[src/rtl/rv32i_types.sv]
// Shared RV32 types for the M-extension path: funct3 encodings and controller states.
// Latency: n/a (types only).
// Backpressure: n/a.
package rv32i_types;

    typedef enum logic [2:0] {
        M_MUL    = 3'b000,
        M_MULH   = 3'b001,
        M_MULHSU = 3'b010,
        M_MULHU  = 3'b011,
        M_DIV    = 3'b100,
        M_DIVU   = 3'b101,
        M_REM    = 3'b110,
        M_REMU   = 3'b111
    } m_funct3_t;

    typedef enum logic [1:0] {
        IDLE    = 2'd0,
        BUSY    = 2'd1,
        DONE    = 2'd2,
        RECOVER = 2'd3
    } m_ctrl_state_t;

endpackage

[src/rtl/m_ext_replay_cache.sv]
// One-entry replay cache keyed by {funct3, rs1, rs2}, holding the last unit result.
// Latency: hit is combinational on the lookup key; a write is visible the next cycle.
// Backpressure: none; the controller writes only when the unit hands back a result.
module m_ext_replay_cache
    import rv32i_types::*;
#(
    parameter int XLEN = 32,
    parameter bit EN   = 1'b1
) (
    input  logic            clk,
    input  logic            rst,
    input  logic            i_wr,
    input  logic [2:0]      i_wr_funct3,
    input  logic [XLEN-1:0] i_wr_rs1,
    input  logic [XLEN-1:0] i_wr_rs2,
    input  logic [XLEN-1:0] i_wr_result,
    input  logic [2:0]      i_lk_funct3,
    input  logic [XLEN-1:0] i_lk_rs1,
    input  logic [XLEN-1:0] i_lk_rs2,
    output logic            o_hit,
    output logic [XLEN-1:0] o_result
);

    logic            r_valid;
    logic [2:0]      r_funct3;
    logic [XLEN-1:0] r_rs1;
    logic [XLEN-1:0] r_rs2;
    logic [XLEN-1:0] r_result;

    // Capture the tag and result of each op the unit completes; reset invalidates the entry
    always_ff @(posedge clk) begin
        if (!rst) begin
            r_valid  <= 1'b0;
            r_funct3 <= '0;
            r_rs1    <= '0;
            r_rs2    <= '0;
            r_result <= '0;
        end else if (i_wr) begin
            r_valid  <= 1'b1;
            r_funct3 <= i_wr_funct3;
            r_rs1    <= i_wr_rs1;
            r_rs2    <= i_wr_rs2;
            r_result <= i_wr_result;
        end
    end

    assign o_hit    = EN && r_valid && (r_funct3 == i_lk_funct3)
                      && (r_rs1 == i_lk_rs1) && (r_rs2 == i_lk_rs2);
    assign o_result = r_result;

endmodule

[src/rtl/m_ext_ctrl.sv]
// Sequencer between EX and the mul/div unit: latches operands, strobes the unit, replays repeats.
// Latency: miss done at cycle k -> result_valid_o the cycle after; cache hit -> result_valid_o next cycle.
// Backpressure: stall_o holds IF/ID/EX until DONE; the result is held until pipe_advance_i or flush_i.
module m_ext_ctrl
    import rv32i_types::*;
#(
    parameter int XLEN       = 32,
    parameter bit CACHE_EN   = 1'b1,
    parameter int MAX_CYCLES = 40
) (
    input  logic            clk,
    input  logic            rst,
    input  logic            req_valid_i,
    input  logic [2:0]      funct3_i,
    input  logic [XLEN-1:0] rs1_i,
    input  logic [XLEN-1:0] rs2_i,
    input  logic            flush_i,
    input  logic            pipe_advance_i,
    input  logic            alu_done_i,
    input  logic [XLEN-1:0] alu_result_i,
    output logic            alu_active_o,
    output logic [2:0]      alu_funct3_o,
    output logic [XLEN-1:0] alu_rs1_o,
    output logic [XLEN-1:0] alu_rs2_o,
    output logic            stall_o,
    output logic            result_valid_o,
    output logic [XLEN-1:0] result_o,
    output logic            err_o
);

    localparam int               CNT_W    = $clog2(MAX_CYCLES + 1);
    localparam logic [CNT_W-1:0] CNT_LAST = CNT_W'(MAX_CYCLES - 1);

    m_ctrl_state_t   r_state;
    m_ctrl_state_t   w_next;
    m_funct3_t       r_funct3;
    logic [XLEN-1:0] r_rs1;
    logic [XLEN-1:0] r_rs2;
    logic [XLEN-1:0] r_result;
    logic [CNT_W-1:0] r_cnt;
    logic            r_err;
    logic            r_used;

    logic            w_accept;
    logic            w_hit;
    logic [XLEN-1:0] w_hit_result;
    logic            w_done_ok;
    logic            w_timeout;

    // Flush outranks both a finishing unit and the watchdog; the timeout fires on the
    // last allowed BUSY cycle so the unit is never active for more than MAX_CYCLES.
    assign w_accept  = (r_state == IDLE) && req_valid_i && !flush_i;
    assign w_done_ok = (r_state == BUSY) && !flush_i && alu_done_i;
    assign w_timeout = (r_state == BUSY) && !flush_i && !alu_done_i && (r_cnt == CNT_LAST);

    m_ext_replay_cache #(
        .XLEN (XLEN),
        .EN   (CACHE_EN)
    ) u_cache (
        .clk         (clk),
        .rst         (rst),
        .i_wr        (w_done_ok),
        .i_wr_funct3 (r_funct3),
        .i_wr_rs1    (r_rs1),
        .i_wr_rs2    (r_rs2),
        .i_wr_result (alu_result_i),
        .i_lk_funct3 (funct3_i),
        .i_lk_rs1    (rs1_i),
        .i_lk_rs2    (rs2_i),
        .o_hit       (w_hit),
        .o_result    (w_hit_result)
    );

    // State register
    always_ff @(posedge clk) begin
        if (!rst) begin
            r_state <= IDLE;
        end else begin
            r_state <= w_next;
        end
    end

    // Operand latches, result register, unit-used flag and watchdog counter/flag
    always_ff @(posedge clk) begin
        if (!rst) begin
            r_funct3 <= M_MUL;
            r_rs1    <= '0;
            r_rs2    <= '0;
            r_result <= '0;
            r_cnt    <= '0;
            r_err    <= 1'b0;
            r_used   <= 1'b0;
        end else begin
            if (w_accept) begin
                r_funct3 <= m_funct3_t'(funct3_i);
                r_rs1    <= rs1_i;
                r_rs2    <= rs2_i;
                r_cnt    <= '0;
                r_used   <= !w_hit;
                if (w_hit) begin
                    r_result <= w_hit_result;
                end
            end
            if (r_state == BUSY) begin
                r_cnt <= r_cnt + 1'b1;
            end
            if (w_done_ok) begin
                r_result <= alu_result_i;
            end
            if (w_timeout) begin
                r_err <= 1'b1;
            end
        end
    end

    // Next state and state-decoded outputs; a hit never touched the unit so it skips RECOVER
    always_comb begin
        w_next         = r_state;
        alu_active_o   = 1'b0;
        result_valid_o = 1'b0;
        case (r_state)
            IDLE: begin
                if (w_accept) begin
                    w_next = w_hit ? DONE : BUSY;
                end
            end
            BUSY: begin
                alu_active_o = 1'b1;
                if (flush_i || w_timeout) begin
                    w_next = RECOVER;
                end else if (alu_done_i) begin
                    w_next = DONE;
                end
            end
            DONE: begin
                result_valid_o = 1'b1;
                if (flush_i || pipe_advance_i) begin
                    w_next = r_used ? RECOVER : IDLE;
                end
            end
            RECOVER: begin
                w_next = IDLE;
            end
            default: begin
                w_next = IDLE;
            end
        endcase
    end

    assign stall_o      = req_valid_i && !flush_i && (r_state != DONE);
    assign alu_funct3_o = r_funct3;
    assign alu_rs1_o    = r_rs1;
    assign alu_rs2_o    = r_rs2;
    assign result_o     = r_result;
    assign err_o        = r_err;

endmodule
[config.mk]
export PLATFORM = ihp-sg13g2
export DESIGN_NAME = m_ext_ctrl
export DESIGN_NICKNAME = d
export VERILOG_FILES = /design/src/rtl/rv32i_types.sv /design/src/rtl/m_ext_replay_cache.sv /design/src/rtl/m_ext_ctrl.sv
export SDC_FILE = /design/constraint.sdc
export NUM_CORES = 1
export LEC_CHECK = 0
export ABC_AREA = 1
export BUFFER_PORTS_ARGS = -buffer_cell sg13g2_buf_1
export CORE_ASPECT_RATIO = 1.25
export CORE_MARGIN = 20
export CORE_UTILIZATION = 23
export CTS_CLUSTER_SIZE = 7
export DETAILED_ROUTE_END_ITERATION = 8
export PLACE_DENSITY_LB_ADDON = 0.25
export SYNTH_ARGS = -nofsm -noshare
export SYNTH_HDL_FRONTEND = slang
export SYNTH_SLANG_ARGS = --single-unit
[constraint.sdc]
create_clock -name clk -period 2.7 [get_ports clk]
set_clock_uncertainty 0.05 [all_clocks]
set_input_delay 0.135 -clock clk [delete_from_list [all_inputs] [get_ports clk]]
set_output_delay 0.135 -clock clk [all_outputs]
set_load 0.05 [all_outputs]
==> flow_summary.toml, run 1 <==
[power]
power_switching_mw = 2.35
clockPowerShare_pct = 33.6
seqPwrFrac_pct = 50.5
p_leak_nw = 3570
powerDensity_nw_per_um2 = 404
comb_power_share_pct = 15.9
internal-power_mw = 7.42
ir_worst_vdd_mv = 4.57
swShare_pct = 24.1

[placed_design]
port_buffers = 207
placedCellCount = 1664
gp_congestion = 0.540
place_ws_ns = 0.511
post-dp-hpwl_mm = 38.8

[yosys]
yosysSeqAreaShare_pct = 54.9
ys_ff_latch = 209
syn_avg_cell_area_um2 = 15.3
synth-warning-count = 1
synth_cells = 1218
synth_top_flop_cell = "dfrbpq_1"
ys_types = 30
syn_area_um2 = 18600

[routing]
num_vias = 8896
initialDrtViolationCount = 336
routed_wirelength_mm = 47.8
drtPass1Iterations = 4
drtAntennaViolNets = 0
routed_via_density = 5.09
drt-wirelength-per-cell_um = 27.4
remaining_drc_errors = 0

[floorplan]
core_um2 = 79800
ios = 208
start_util_pct = 23.4
die_h_um = 358
die-area_um2 = 106000
rows = 83
die_width_um = 295
nWellTaps = 0

[grt]
grt_max_degree = 9
grt_use_total_pct = 5.97
grt_pass1_wl_mm = 70.6
overflow = 0
grt_pass1_vias = 9665
antenna_found_initial = 0

[finish]
area_delta_synth_final_pct = 29.9
final_cells = 1748
drive_gt1_share_pct = 7.95
antennaDiodeCount = 0
fin_nets = 1852
fin_util_pct = 30.3

[clock_tree]
ctsHtreeMaxLevel = 3
clk_path_buf_depth = 3
cts_root_buf = "buf_16"
holdBufCountCts = 42
cts_tree = "done"
numCtsBuffers = 39
postCtsSetupRepairBufs = 0
post_cts_resized = 0
cts.sinks = 209
clock_latency_ns = 0.26
clk_pin_slew_ns = 0.03

[timing]
hold_viol_final = 0
rsz0062_at_grt = "false"
fin_crit_sh_pct = 83.7
drv_fanout = 0
min_period_ns = 2.26
clock.fmax_ghz = 0.442
fin_tns_setup_ns = 0
worst_pin_slew_ns = 0.303
relSlewSlack_pct = 87.9
maxSlewViolCount = 0
setup_violations = 0
setup_ws_ns = 0.439

[setup_path]
slowest_stage = "dlygate4sd3_1"
crit_chain = "dlygate4sd3_1 -> buf_1 -> xnor2_1 -> nand2_1 -> nor2_2 -> nand2_2 -> nor2_2 -> nand2_1 -> nor2_2 -> nand3_1 -> nand2_2 -> buf_2 -> buf_1 -> nand2_2 -> nor2b_1"
crit_path_end_kind = "register"
arrival_ns = 2.35
cpPeakStageDelay_ns = 0.37
critPathLaunchType = "input pin"
crit_type = "input pin to register"
crit_path_max_fanout = 8
required_ns = 2.79

[outcome]
run_status = "finished, final reports clean"

[worst_hold_path]
hold_class = "input pin to register"

[run]
drv_cap = 0
## logic make-up after synthesis
family	Yosys count	synth area share, %
AND/OR/NAND/NOR	407	17.9
AO/OA/AOI/OAI	340	16.6
buffers and inverters	252	9.83
flip-flops	209	54.9
XOR/XNOR	9	0.701
other	1	0.0389
## per-stage QoR
| step | cell area [um2] | power [mW] | hold slack, ns |
|---|---|---|---|
| 3_3_place_gp | 21700 | 6.51 | 0.229 |
| 2_1_floorplan | 20200 | 6.03 | 0.181 |
| 4_1_cts | 24200 | 9.87 | 0.00121 |
| 6_report | 24200 | 9.78 | 0.0358 |
| 3_5_place_dp | 21700 | 6.51 | 0.232 |
| 5_1_grt | 24200 | 10.2 | 0.0103 |
## area by class of cell
type / instances / area (um2)
inverters: 180 / 1090
repair buffers: 352 / 2940
clock buffers: 41 / 1860
flip-flops and latches: 209 / 10200
multi-input cells: 756 / 6570
fillers: 5445 / 55600
tie cells: 209 / 1520
clock inverters: 1 / 5.44
## power groups by stage
stage / combinational, mW / sequential (mW) / clock, mW
3_5_place_dp: 1.53 / 4.98 / 0
3_3_place_gp: 1.53 / 4.98 / 0
5_1_grt: 1.73 / 4.98 / 3.47
6_report: 1.55 / 4.94 / 3.29
2_1_floorplan: 0.750 / 5.28 / 0
4_1_cts: 1.58 / 4.95 / 3.35
## cell usage after synthesis, types with 3 or more instances
library cell  count  area share, %
nand2_1         139            5.4
nand3_1          40            1.9
a22oi_1           4           0.23
xor2_1            3           0.23
inv_4             3           0.18
nor4_1            3           0.18
buf_4            18            1.4
nand2b_1         33            1.6
buf_2            14           0.68
nor2_2            7           0.41
a21oi_1         144            7.0
inv_2            51            2.0
dfrbpq_1        209             55
inv_1           126            3.7
nor2_1          108            4.2
nor2b_1          36            1.8
nor3_1            5           0.24
nand2_2          31            1.8
o21ai_1         190            9.2
buf_1            36            1.4
xnor2_1           6           0.47
buf_8             4           0.51
## placed cells by master, fill, tap and decap left out, types with 3 or more instances in the layout
cell type,count
nor4_1,3
xor2_1,3
inv_1,127
dfrbpq_1,209
xnor2_1,6
a21oi_1,144
tiehi,209
buf_1,306
nor2b_1,36
nand3_1,40
nor2_2,7
nand2_1,139
dlygate4sd3_1,42
a22oi_1,4
inv_2,51
nor2_1,108
o21ai_1,190
buf_16,41
buf_2,4
nand2_2,31
nor3_1,5
nand2b_1,33
inv_4,3
## layer usage
metal   global-route usage (%)  vias up  wire length [um]
Metal5                       0        -                 0
Metal4                       0        0               160
Metal3                    11.5       49             25600
Metal2                    12.4     3943             22100
Metal1                       -     4904                 -
## critical path: cells and delay by family
family	cells	cell delay [ns]
XOR/XNOR	1	0.14
buffers and inverters	4	0.86
AND/OR/NAND/NOR	10	1.22
## final timing paths
| kind | slack, ns | cells past startpoint | startpoint | end |
|---|---|---|---|---|
| max | 0.44 | 15 | rs1_i[5] | result_o[5] |
| min | 0.04 | 3 | rs1_i[2] | alu_rs1_o[2] |
| max reg2reg | 0.58 | 13 | u_cache.r_rs2[25] | result_o[5] |
| min reg2reg | 0.24 | 2 | r_used | r_used |
## flip-flops by register name, indices dropped and copies added (netlist names)
| signal | count |
|---|---|
| u_cache.r_funct3 | 3 |
| alu_rs1_o | 32 |
| u_cache.r_rs2 | 32 |
| alu_funct3_o | 3 |
| result_o | 32 |
| r_cnt | 6 |
| err_o | 1 |
| alu_rs2_o | 32 |
| u_cache.r_valid | 1 |
| r_used | 1 |
| r_state | 2 |
| u_cache.r_rs1 | 32 |
| u_cache.o_result | 32 |
No activity file was read; power rests on OpenSTA's default activity.
==> inputs of run 2 (changes only) <==
Settings changed: ABC_AREA 1 to 0.
Clock period 2.7 ns to 1.8 ns, I/O delays scaled along.
==> run 2 against run 1 <==
Hold slack got worse by 0.0072 ns. Register-to-register slack lost 0.52 ns. Non-clock buffer count increased by 4. Clock power up 48%. Design area is 1.0% higher. Sequential cell count stayed put. Sequential power is 32% higher. Routed wire length down 0.74%. Setup slack worse by 0.43 ns. Via count down 13%. Synthesized cell count fell by 22%. Global-route usage barely moved. Critical path type unchanged. Highest routed layer unchanged.
==> flow_summary.toml, run 2 <==
[timing]
setup_violations = 0
min_period_ns = 1.79
worst_pin_slew_ns = 0.317
drv_fanout = 0
rsz0062_at_grt = "true"
maxSlewViolCount = 0
fin_crit_sh_pct = 99.7
hold_viol_final = 0
relSlewSlack_pct = 87.4
clock.fmax_ghz = 0.557

[floorplan]
start_util_pct = 23.5
nWellTaps = 0
die_h_um = 356
rows = 82
core_um2 = 78300
die-area_um2 = 104000
ios = 208
die_width_um = 293

[routing]
initialDrtViolationCount = 263
routed_wirelength_mm = 47.5
drtAntennaViolNets = 0
drt-wirelength-per-cell_um = 31.8
wl_metal2_mm = 20.7
drtPass1Iterations = 4
wl_metal4_um = 384
routed_via_density = 5.17
remaining_drc_errors = 0
wl_metal3_mm = 26.4
num_vias = 7712

[yosys]
yosys-top-cells-area = "dfrbpq_1, mux2_1, and2_1"
synth_top_cell_area_share_pct = 55.7
syn_avg_cell_area_um2 = 19.5
syn_area_um2 = 18400
synth_cells = 945
synthMostInstantiatedCell = "dfrbpq_1"
ys_types = 27
synthTopCellsByCount = "dfrbpq_1, and2_1, mux2_1"
synth_top_flop_cell = "dfrbpq_1"
synth-warning-count = 1
ys_ff_latch = 209
yosysSeqAreaShare_pct = 55.7
yosysTopAreaCell = "dfrbpq_1"

[power]
seqPwrFrac_pct = 53.1
ir_worst_vdd_mv = 9.14
p_leak_nw = 3490
power_mw = 12.2
internal-power_mw = 10.1
powerDensity_nw_per_um2 = 500
clockPowerShare_pct = 39.7
swShare_pct = 17.4
power_switching_mw = 2.13
comb_power_share_pct = 7.2

[placed_design]
post-dp-hpwl_mm = 39.0
gp_congestion = 0.559
port_buffers = 207
placedCellCount = 1397

[outcome]
run_status = "finished, final reports clean"

[finish]
final_cells = 1493
area_delta_synth_final_pct = 33.0
fillers = 5159
layout_commonest_cell = "buf_1"
fin_util_pct = 31.3
layout_common_cells = "buf_1, tiehi, dfrbpq_1, and2_1, mux2_1"
antennaDiodeCount = 0
fin_nets = 1597
drive_gt1_share_pct = 5.22

[grt]
grt_max_degree = 9
grt_pass1_wl_mm = 67.9
overflow = 0
grt_use_total_pct = 5.93
grt_pass1_vias = 8636
antenna_found_initial = 0

[setup_path]
required_ns = 1.88
slowest_stage = "dlygate4sd3_1"
cpPeakStageDelay_ns = 0.34
crit_path_max_fanout = 7
arrival_ns = 1.88
critPathLaunchType = "input pin"
rrSetupSlack_ns = 0.06
path_common_cell = "buf_1"
crit_path_end_kind = "register"
crit_chain = "dlygate4sd3_1 -> buf_1 -> nand2b_1 -> nand4_1 -> nor4_1 -> nand4_1 -> buf_1 -> o21ai_1 -> buf_8 -> buf_1 -> mux2_1"
crit_family = "buffers and inverters"
crit_buf_inv = 5
crit_type = "input pin to register"

[clock_tree]
cts_tree = "done"
clk_pin_slew_ns = 0.02
clock_latency_ns = 0.26
clk_path_buf_depth = 3
numCtsBuffers = 39
cts_root_buf = "buf_16"
ctsHtreeMaxLevel = 3
cts.sinks = 209

[worst_hold_path]
hold_class = "input pin to register"

[run]
drv_cap = 0
[run 2: layout make-up]
| cell class | count | area [um2] | share of cell area (%) |
|---|---|---|---|
| Clock buffer | 41 | 1860 | 7.60 |
| Clock inverter | 1 | 5.44 | 0.0222 |
| Inverter | 6 | 32.7 | 0.133 |
| Multi-Input combinational cell | 671 | 7520 | 30.7 |
| Sequential cell | 209 | 10200 | 41.8 |
| Tie cell | 209 | 1520 | 6.20 |
| Timing Repair Buffer | 356 | 3300 | 13.5 |
[run 2: path summary, 6_finish.rpt]
path                        from                  end  cells past startpoint
min                    rs2_i[10]        alu_rs2_o[10]                      3
max                     rs2_i[8]         result_o[28]                     11
max reg2reg    u_cache.r_rs2[24]         result_o[28]                      9
min reg2reg  u_cache.o_result[9]  u_cache.o_result[9]                      2
[run 2: repair_timing]
item,in CTS,in global routing
endpoints found under the hold margin,47,0
setup buffers,3,4
pin swaps,6,3
setup endpoints to repair,32,32
gates resized for setup,5,3
hold buffers,47,0
[run 2: cells by family after synthesis]
logic type | synth area share [%]
AND/OR/NAND/NOR | 20.3
XOR/XNOR | 2.29
flip-flops | 55.7
other | 0.0394
multiplexers | 14.5
buffers and inverters | 3.63
AO/OA/AOI/OAI | 3.60
[run 2: power by group through the flow]
stage | Clock, mW | Combinational, mW | Sequential, mW
floorplan | 0 | 0.408 | 6.65
global placement | 0 | 0.815 | 6.55
detailed placement | 0 | 0.815 | 6.55
CTS | 4.94 | 0.885 | 6.50
global route | 5.13 | 0.961 | 6.51
finish | 4.87 | 0.878 | 6.50
[run 2: worst register-to-register path: cells and delay by family, from the launching register on]
family | cells | stage delay, ns
simple gates | 4 | 0.65
buf+inv | 3 | 0.36
compound gates | 1 | 0.20
flops | 1 | 0.19
mux | 1 | 0.16
[run 2: layer usage]
| metal | part of all wire (%) | global-route usage, % | vias to the layer above |
|---|---|---|---|
| Metal1 | - | - | 4251 |
| Metal2 | 44 | 11.8 | 3418 |
| Metal3 | 56 | 11.8 | 43 |
| Metal4 | 0.81 | 0.0817 | 0 |
| Metal5 | 0 | 0 | - |
[run 2: stage by stage]
stage | setup TNS, ns | instance area (um2) | hold slack, ns | setup slack (ns)
floorplan | 0 | 19900 | 0.146 | 0.421
global placement | -3.51 | 21700 | 0.234 | -0.124
detailed placement | -3.49 | 21700 | 0.237 | -0.133
CTS | -0.198 | 24400 | 0.00295 | -0.0128
global route | -4.37 | 24500 | 0.0121 | -0.147
finish | 0 | 24500 | 0.0286 | 0.00533
==> inputs of run 3 (changes only) <==
Clock period 1.8 ns to 1.73 ns, I/O delays scaled along.
==> run 3 against run 2 <==
Routed wire length increased by 0.28%. Critical endpoint is now result_o[23]. Clock power increased by 4.7%. Cell count increased by 0.94%. First-iteration DRC count decreased by 5.7%. Non-clock buffer count increased by 14. The run now ends with setup timing unresolved. Setup slack got worse by 0.045 ns.
==> flow_summary.toml, run 3 (same netlist as run 2, synthesis figures left out) <==
[outcome]
run_status = "finished, violations left"
violations = "setup timing"

[power]
ir_worst_vdd_mv = 10.9
power_mw = 12.8
powerDensity_nw_per_um2 = 518
p_leak_nw = 3480

[timing]
drv_fanout = 0
fin_crit_sh_pct = 102
hold_viol_final = 0
min_period_ns = 1.77
maxSlewViolCount = 0
setup_violations = 32
fin_tns_setup_ns = -1.11
setup_ws_ns = -0.0393
relSlewSlack_pct = 88.3
worst_pin_slew_ns = 0.293
clock.fmax_ghz = 0.565
rsz0062_at_grt = "true"

[floorplan]
rows = 82
ios = 208
die-area_um2 = 104000
die_width_um = 293
core_um2 = 78300
die_h_um = 356
start_util_pct = 23.5
nWellTaps = 0

[placed_design]
gp_congestion = 0.553
placed_area_um2 = 21900
port_buffers = 207
post-dp-hpwl_mm = 38.6
placedCellCount = 1409

[finish]
layout_common_cells = "buf_1, dfrbpq_1, tiehi, and2_1, mux2_1"
final_cells = 1507
drive_gt1_share_pct = 5.64
fin_area_um2 = 24700
layout_commonest_cell = "buf_1"
area_delta_synth_final_pct = 34.2
antennaDiodeCount = 0
fin_nets = 1611

[setup_path]
rrSetupSlack_ns = 0
path_common_cell = "nand4_1"
cpPeakStageDelay_ns = 0.35
crit_type = "input pin to register"
crit-reg2reg-capture = "result_o[23]"
crit_path_max_fanout = 8
required_ns = 1.82
r2r_cells = 10
critPathLaunchType = "input pin"
crit_path_end_kind = "register"
arrival_ns = 1.86
crit_path_start = "rs2_i[10]"
reg2reg_from = "u_cache.r_rs1[24]"
crit_end = "result_o[23]"
crit_chain = "dlygate4sd3_1 -> buf_1 -> nand2b_1 -> nand4_1 -> nor4_2 -> nand4_1 -> buf_2 -> o21ai_1 -> buf_8 -> buf_16 -> mux2_1"
slowest_stage = "dlygate4sd3_1"

[grt]
antenna_found_initial = 0
grt_pass1_wl_mm = 68.6
grt_max_degree = 9
grt_pass1_vias = 8938
grt_use_total_pct = 5.96
overflow = 0

[clock_tree]
ctsHtreeMaxLevel = 3
clock_latency_ns = 0.26
clk_pin_slew_ns = 0.02
clk_path_buf_depth = 3
cts.sinks = 209
numCtsBuffers = 39
cts_root_buf = "buf_16"
cts_tree = "done"

[routing]
drtPass1Iterations = 4
num_vias = 7817
drt-wirelength-per-cell_um = 31.6
initialDrtViolationCount = 248
routed_wirelength_mm = 47.6
remaining_drc_errors = 0
drtAntennaViolNets = 0
routed_via_density = 5.19
wl_metal4_um = 545
wl_metal3_mm = 26.7
wl_metal2_mm = 20.4

[worst_hold_path]
hold_class = "input pin to register"

[run]
drv_cap = 0
==> run 3: changes by cell type in the layout (fill, tap and decap cells not counted), moves of 2 or more <==
cell	change
dfrbpq_2	-2
dfrbpq_1	+2
buf_8	+5
buf_1	+5
buf_2	+2
==> run 3: cell type report <==
cell class	instances	area, um2
tie	209	1520
timing repair buffer	370	3510
fill	5125	53600
clock buffer	41	1860
inverter	6	32.7
multi-input combinational	671	7530
clock inverter	1	5.44
sequential	209	10200
==> run 3: worst min path at each step <==
stage	startpoint	end	slack [ns]	cells past startpoint
final	rs2_i[17]	alu_rs2_o[17]	0.05	3
after global placement	alu_result_i[25]	u_cache.o_result[25]	0.23	3
after detailed placement	rs2_i[9]	alu_rs2_o[9]	0.23	3
after global routing	rs2_i[29]	alu_rs2_o[29]	0.03	3
after CTS	rs2_i[17]	alu_rs2_o[17]	0.003	3
after floorplan	rs2_i[0]	alu_rs2_o[0]	0.14	2
==> run 3: through the flow <==
stage	setup slack, ns	utilization, %	hold slack, ns
finish	-0.0393	31.5	0.0517
global route	-0.117	31.5	0.0295
CTS	-0.0119	31.5	0.00335
detailed placement	-0.117	27.9	0.232
global placement	-0.169	27.9	0.231
floorplan	0.351	-	0.142
==> run 3: power breakdown <==
part / switching [mW] / total (mW) / internal, mW
clock network: 1.64 / 5.10 / 3.45
registers: 0.0597 / 6.76 / 6.70
logic: 0.545 / 0.930 / 0.385
total: 2.25 / 12.8 / 10.5
==> run 3: repair_timing <==
action / 4_1_cts / 5_1_grt
hold endpoints to repair: 48 / 0
gates resized for setup: 6 / 0
setup endpoints to repair: 32 / 32
hold buffers: 48 / 0
setup buffers: 7 / 1
cloned: 0 / 0
pin swaps: 12 / 5
==> run 3: worst max-delay path: cells and delay by family <==
kind | cells | cell delay (ns)
muxes | 1 | 0.15
AOI/OAI and AO/OA | 1 | 0.23
buffers and inverters | 5 | 0.86
and+or+nand+nor | 4 | 0.52
==> run 3: routing by layer <==
metal / global-route usage, % / vias to the layer above / part of all wire, %
Metal5: 0 / - / 0
Metal4: 0.00408 / 0 / 1.1
Metal3: 12.0 / 58 / 56
Metal2: 11.7 / 3482 / 43
Metal1: - / 4277 / -
